$ cat src/rtl/imem_loader.sv
// Byte-stream program loader: header N, then N 16-bit words (high byte first), written to instruction memory.
// Optional trailing XOR checksum byte when IMEM_LOADER_CHECKSUM_EN is defined.
module imem_loader #(
  parameter int WORD_W = 16,
  parameter int DEPTH  = 16,
  parameter int ADDR_W = 4
) (
  input  logic              clk,
  input  logic              reset,
  input  logic              start,
  input  logic              in_valid,
  input  logic [7:0]        in_data,
  output logic              in_ready,
  output logic              mem_we,
  output logic [ADDR_W-1:0] mem_addr,
  output logic [WORD_W-1:0] mem_wdata,
  output logic              busy,
  output logic              done,
  output logic              error,
  output logic [ADDR_W:0]   word_count
);

  typedef enum logic [2:0] {IDLE, HDR, HI, LO, WRITE, CHK, DONE, ERR} state_t;

  state_t            state;
  logic [ADDR_W:0]   n;
  logic [ADDR_W-1:0] idx;
  logic [7:0]        hi;
`ifdef IMEM_LOADER_CHECKSUM_EN
  logic [7:0]        csum;
`endif

  logic xfer;
  assign in_ready = (state == HDR) || (state == HI) || (state == LO) || (state == CHK);
  assign xfer     = in_valid && in_ready;

  always_ff @(posedge clk) begin
    if (reset) begin
      state      <= IDLE;
      mem_we     <= 1'b0;
      mem_addr   <= '0;
      mem_wdata  <= '0;
      busy       <= 1'b0;
      done       <= 1'b0;
      error      <= 1'b0;
      word_count <= '0;
      n          <= '0;
      idx        <= '0;
      hi         <= '0;
`ifdef IMEM_LOADER_CHECKSUM_EN
      csum       <= '0;
`endif
    end else begin
      case (state)
        IDLE, DONE, ERR: begin
          if (start) begin
            state      <= HDR;
            busy       <= 1'b1;
            done       <= 1'b0;
            error      <= 1'b0;
            word_count <= '0;
            idx        <= '0;
`ifdef IMEM_LOADER_CHECKSUM_EN
            csum       <= '0;
`endif
          end
        end
        HDR: begin
          if (xfer) begin
            if (in_data == 8'd0 || {1'b0, in_data} > 9'(DEPTH)) begin
              state <= ERR;
              busy  <= 1'b0;
              error <= 1'b1;
            end else begin
              n     <= (ADDR_W+1)'(in_data);
              state <= HI;
            end
          end
        end
        HI: begin
          if (xfer) begin
            hi    <= in_data;
`ifdef IMEM_LOADER_CHECKSUM_EN
            csum  <= csum ^ in_data;
`endif
            state <= LO;
          end
        end
        LO: begin
          if (xfer) begin
            mem_wdata <= {hi, in_data};
            mem_addr  <= idx;
            mem_we    <= 1'b1;
`ifdef IMEM_LOADER_CHECKSUM_EN
            csum      <= csum ^ in_data;
`endif
            state     <= WRITE;
          end
        end
        WRITE: begin
          mem_we     <= 1'b0;
          word_count <= word_count + 1'b1;
          if ({1'b0, idx} == n - 1'b1) begin
`ifdef IMEM_LOADER_CHECKSUM_EN
            state <= CHK;
`else
            state <= DONE;
            busy  <= 1'b0;
            done  <= 1'b1;
`endif
          end else begin
            idx   <= idx + 1'b1;
            state <= HI;
          end
        end
`ifdef IMEM_LOADER_CHECKSUM_EN
        CHK: begin
          if (xfer) begin
            busy <= 1'b0;
            if (in_data == csum) begin
              state <= DONE;
              done  <= 1'b1;
            end else begin
              state <= ERR;
              error <= 1'b1;
            end
          end
        end
`endif
        default: begin
          state  <= IDLE;
          mem_we <= 1'b0;
          busy   <= 1'b0;
        end
      endcase
    end
  end

endmodule

$ cat config.mk
export PLATFORM = asap7
export DESIGN_NAME = imem_loader
export DESIGN_NICKNAME = d
export VERILOG_FILES = /design/src/rtl/imem_loader.sv
export SDC_FILE = /design/constraint.sdc
export NUM_CORES = 1
export LEC_CHECK = 0
export BUFFER_PORTS_ARGS = -buffer_cell BUFx3_ASAP7_75t_R
export CAP_MARGIN = 20
export CORE_UTILIZATION = 45
export CORNER = TC
export CTS_CLUSTER_SIZE = 16
export DETAILED_ROUTE_END_ITERATION = 8
export PLACE_DENSITY_LB_ADDON = 0.25
export SLEW_MARGIN = 20
export SYNTH_ARGS = -nofsm -noshare
export SYNTH_HDL_FRONTEND = slang
export SYNTH_SLANG_ARGS = --single-unit
$ cat constraint.sdc
# times in ps, capacitances in fF
create_clock -name clk -period 310 [get_ports clk]
set_input_delay 31 -clock clk [delete_from_list [all_inputs] [get_ports clk]]
set_output_delay 31 -clock clk [all_outputs]
set_load 2 [all_outputs]
==> metrics <==
max-slew violations=0; FF-to-FF End=n[3]; FF-to-FF setup slack=15 ps; post-CTS setup buffer count=0; Worst Skew=6.85 ps; crit start category=flip-flop; Vias/cell=6.48; fin crit period=295 ps; syn nets=310; Combinational Power Share=0.362; GRT M2 Usage=0.157; #FFs+latches synth=49; most frequent cell after synthesis=DFFHQNx1; Worst Setup End Kind=flip-flop; share of cells above drive strength 1=0.411; WHS=8.32 ps; Hold Path Class=in2reg; Synth top cells by count=49 x DFFHQNx1, 38 x INVx1, 37 x OA211x2; Post-Route WL=664 µm; Post-DP HPWL=485 µm; sequential power share=0.475; Port Buf Inserts=41; cts bufs inserted=5; final setup vio count=0; Starting Density=0.468; Post-Place Cells=391; Layout Utilization=0.532; WS Path Type=reg2reg; Final ANT Viol Nets=0; run status=finished, final reports clean; Nets=353; Max-cap violations=0; sw frac=0.347; io pins=42; die height=11.2 µm; vias in the first global route=2538; M4 usage=0.0205; core footprint=81.3 µm²; count of cell types in the netlist=37; leakage dissipation=43.4 nW; async set-reset flop share out of synthesis=0; Hold Path Sink=error; synth warn=1; Pwr Total=0.502 mW; Synth Area per Inst=0.128 µm²; sw power=0.174 mW; Syn Inst Count=298; Slew HR=0.598; Synth top area share=0.376; crit share post-route=0.952; WHS Path Cells=3; area growth from synthesis to layout=13.8%; ANT cells=0; Int Pwr=0.328 mW; Clk pwr share=0.164; GP Congestion=0.545; All-Layer GR Usage=0.0663; synth top area cells=DFFHQNx1 38%, OA211x2 11%, NAND2x1 7.8%, INVx1 4.4%, OR3x1 3.4%; Clk Latency, worst-skew pair=58 ps; post-synth top area cell=DFFHQNx1; wire per inst=1.63 µm; count of non-filler cells in the finished layout=407; Min-Delay Startpoint=reset; Syn Std Cell Area=38.0 µm²; maximum clock path buffer count=2; Cell Rows=33; pin count of the biggest net entering global routing=29; Root Buffer=BUFx2; GR Overflow Total=0; RSZ-0062 raised after global routing=false; Synth Flop Type=DFFHQNx1; grt M3 use=0.123; Clock transition at path regs=46 ps; RR Startpoint=state[1]; DR pass1 iterations=3; power per cell area=11600 nW/µm²; Peak Freq=3.39 GHz; first-pass GRT wire length=1.10 mm; DR iter-0 viols=67; Clock Sinks=49; register area share after synthesis=0.376; Via Count=2638; CP max FO=10; r2r worst-path depth=5; Least-Margin Pin Slew=128 ps; Fin. Hold Viols=0; CTS tree=built; drt drc=0; busiest grt layer=M2; Max VDD drop=2.79 mV; Worst Path Arrival=341 ps; # H-tree levels=2; DIE AREA=125 µm²; Critical Path RT=356 ps; TNS Setup=0 ps; DIE WIDTH=11.2 µm
[worst max-delay path: stages (launching register included)]
cell      delay [ps]
DFFHQNx2          87
AND2x2            40
AO21x1            28
OR5x1             76
NAND2x1           21
OA211x2           29
[flip-flops by register name, indices dropped and copies added, names as in the netlist, 3 cells and up]
signal      cells
mem_wdata      16
hi              8
n               5
word_count      5
idx             4
mem_addr        4
state           3
[repair_timing]
action                                  CTS  global route
hold buffers                              8             1
hold endpoints to repair                 16             2
endpoints found under the setup margin    0             3
resized for setup                         0             1
[how the worst max path moves through the flow]
stage | slack [ps] | from | endpoint
3_3_place_gp | 17 | state[1] | n[3]
2_1_floorplan | 51 | state[1] | n[2]
6_report | 15 | state[1] | n[3]
3_5_place_dp | 13 | state[1] | n[1]
5_1_grt | 8 | state[1] | n[3]
4_1_cts | 8 | state[1] | n[2]
[layer usage]
| metal | part of all wire | routed length (µm) |
|---|---|---|
| M7 | 0 | 0 |
| M5 | 0.050 | 33 |
| M2 | 0.42 | 280 |
| M3 | 0.47 | 309 |
| M4 | 0.060 | 40 |
| M6 | 0 | 0 |
[logic make-up (layout without fill, tap and decap cells)]
logic type	count (synthesis)	count (layout)	synth area share
AOI/OAI and AO/OA	79	79	0.245
xor gates and xnor gates	8	8	0.0341
buffers and inverters	62	105	0.104
DFF	49	49	0.376
and+or+nand+nor	100	100	0.241
[placed cells by master, fill, tap and decap left out, types with 10 or more instances in the layout]
master    instances
INVx1            38
OR2x2            10
BUFx2            14
NAND2x1          34
DFFHQNx1         48
AO21x1           13
OA211x2          37
OR3x1            15
BUFx3            48
[cell type report]
class,instances,area [µm²]
fill,435,38.0
multi-input combinational,187,19.8
sequential,49,14.3
timing repair buffer,57,4.86
tap,66,1.92
inverter,41,1.85
clock buffer,5,0.365
clock inverter,2,0.190
[metrics by stage]
step                worst slack (ps)  area [µm²]
CTS                             7.58        43.2
detailed placement              12.7        42.1
global route                    7.65        43.3
finish                          14.8        43.3
global placement                16.9        42.1
floorplan                       50.9        38.0
[power by group through the flow]
| stage | Combinational (mW) | Clock, mW | Sequential [mW] |
|---|---|---|---|
| 2_1_floorplan | 0.156 | 0 | 0.243 |
| 3_3_place_gp | 0.179 | 0 | 0.247 |
| 3_5_place_dp | 0.179 | 0 | 0.247 |
| 4_1_cts | 0.182 | 0.0844 | 0.238 |
| 5_1_grt | 0.191 | 0.0887 | 0.240 |
| 6_report | 0.182 | 0.0823 | 0.238 |
(Power assumes the default switching activity.)
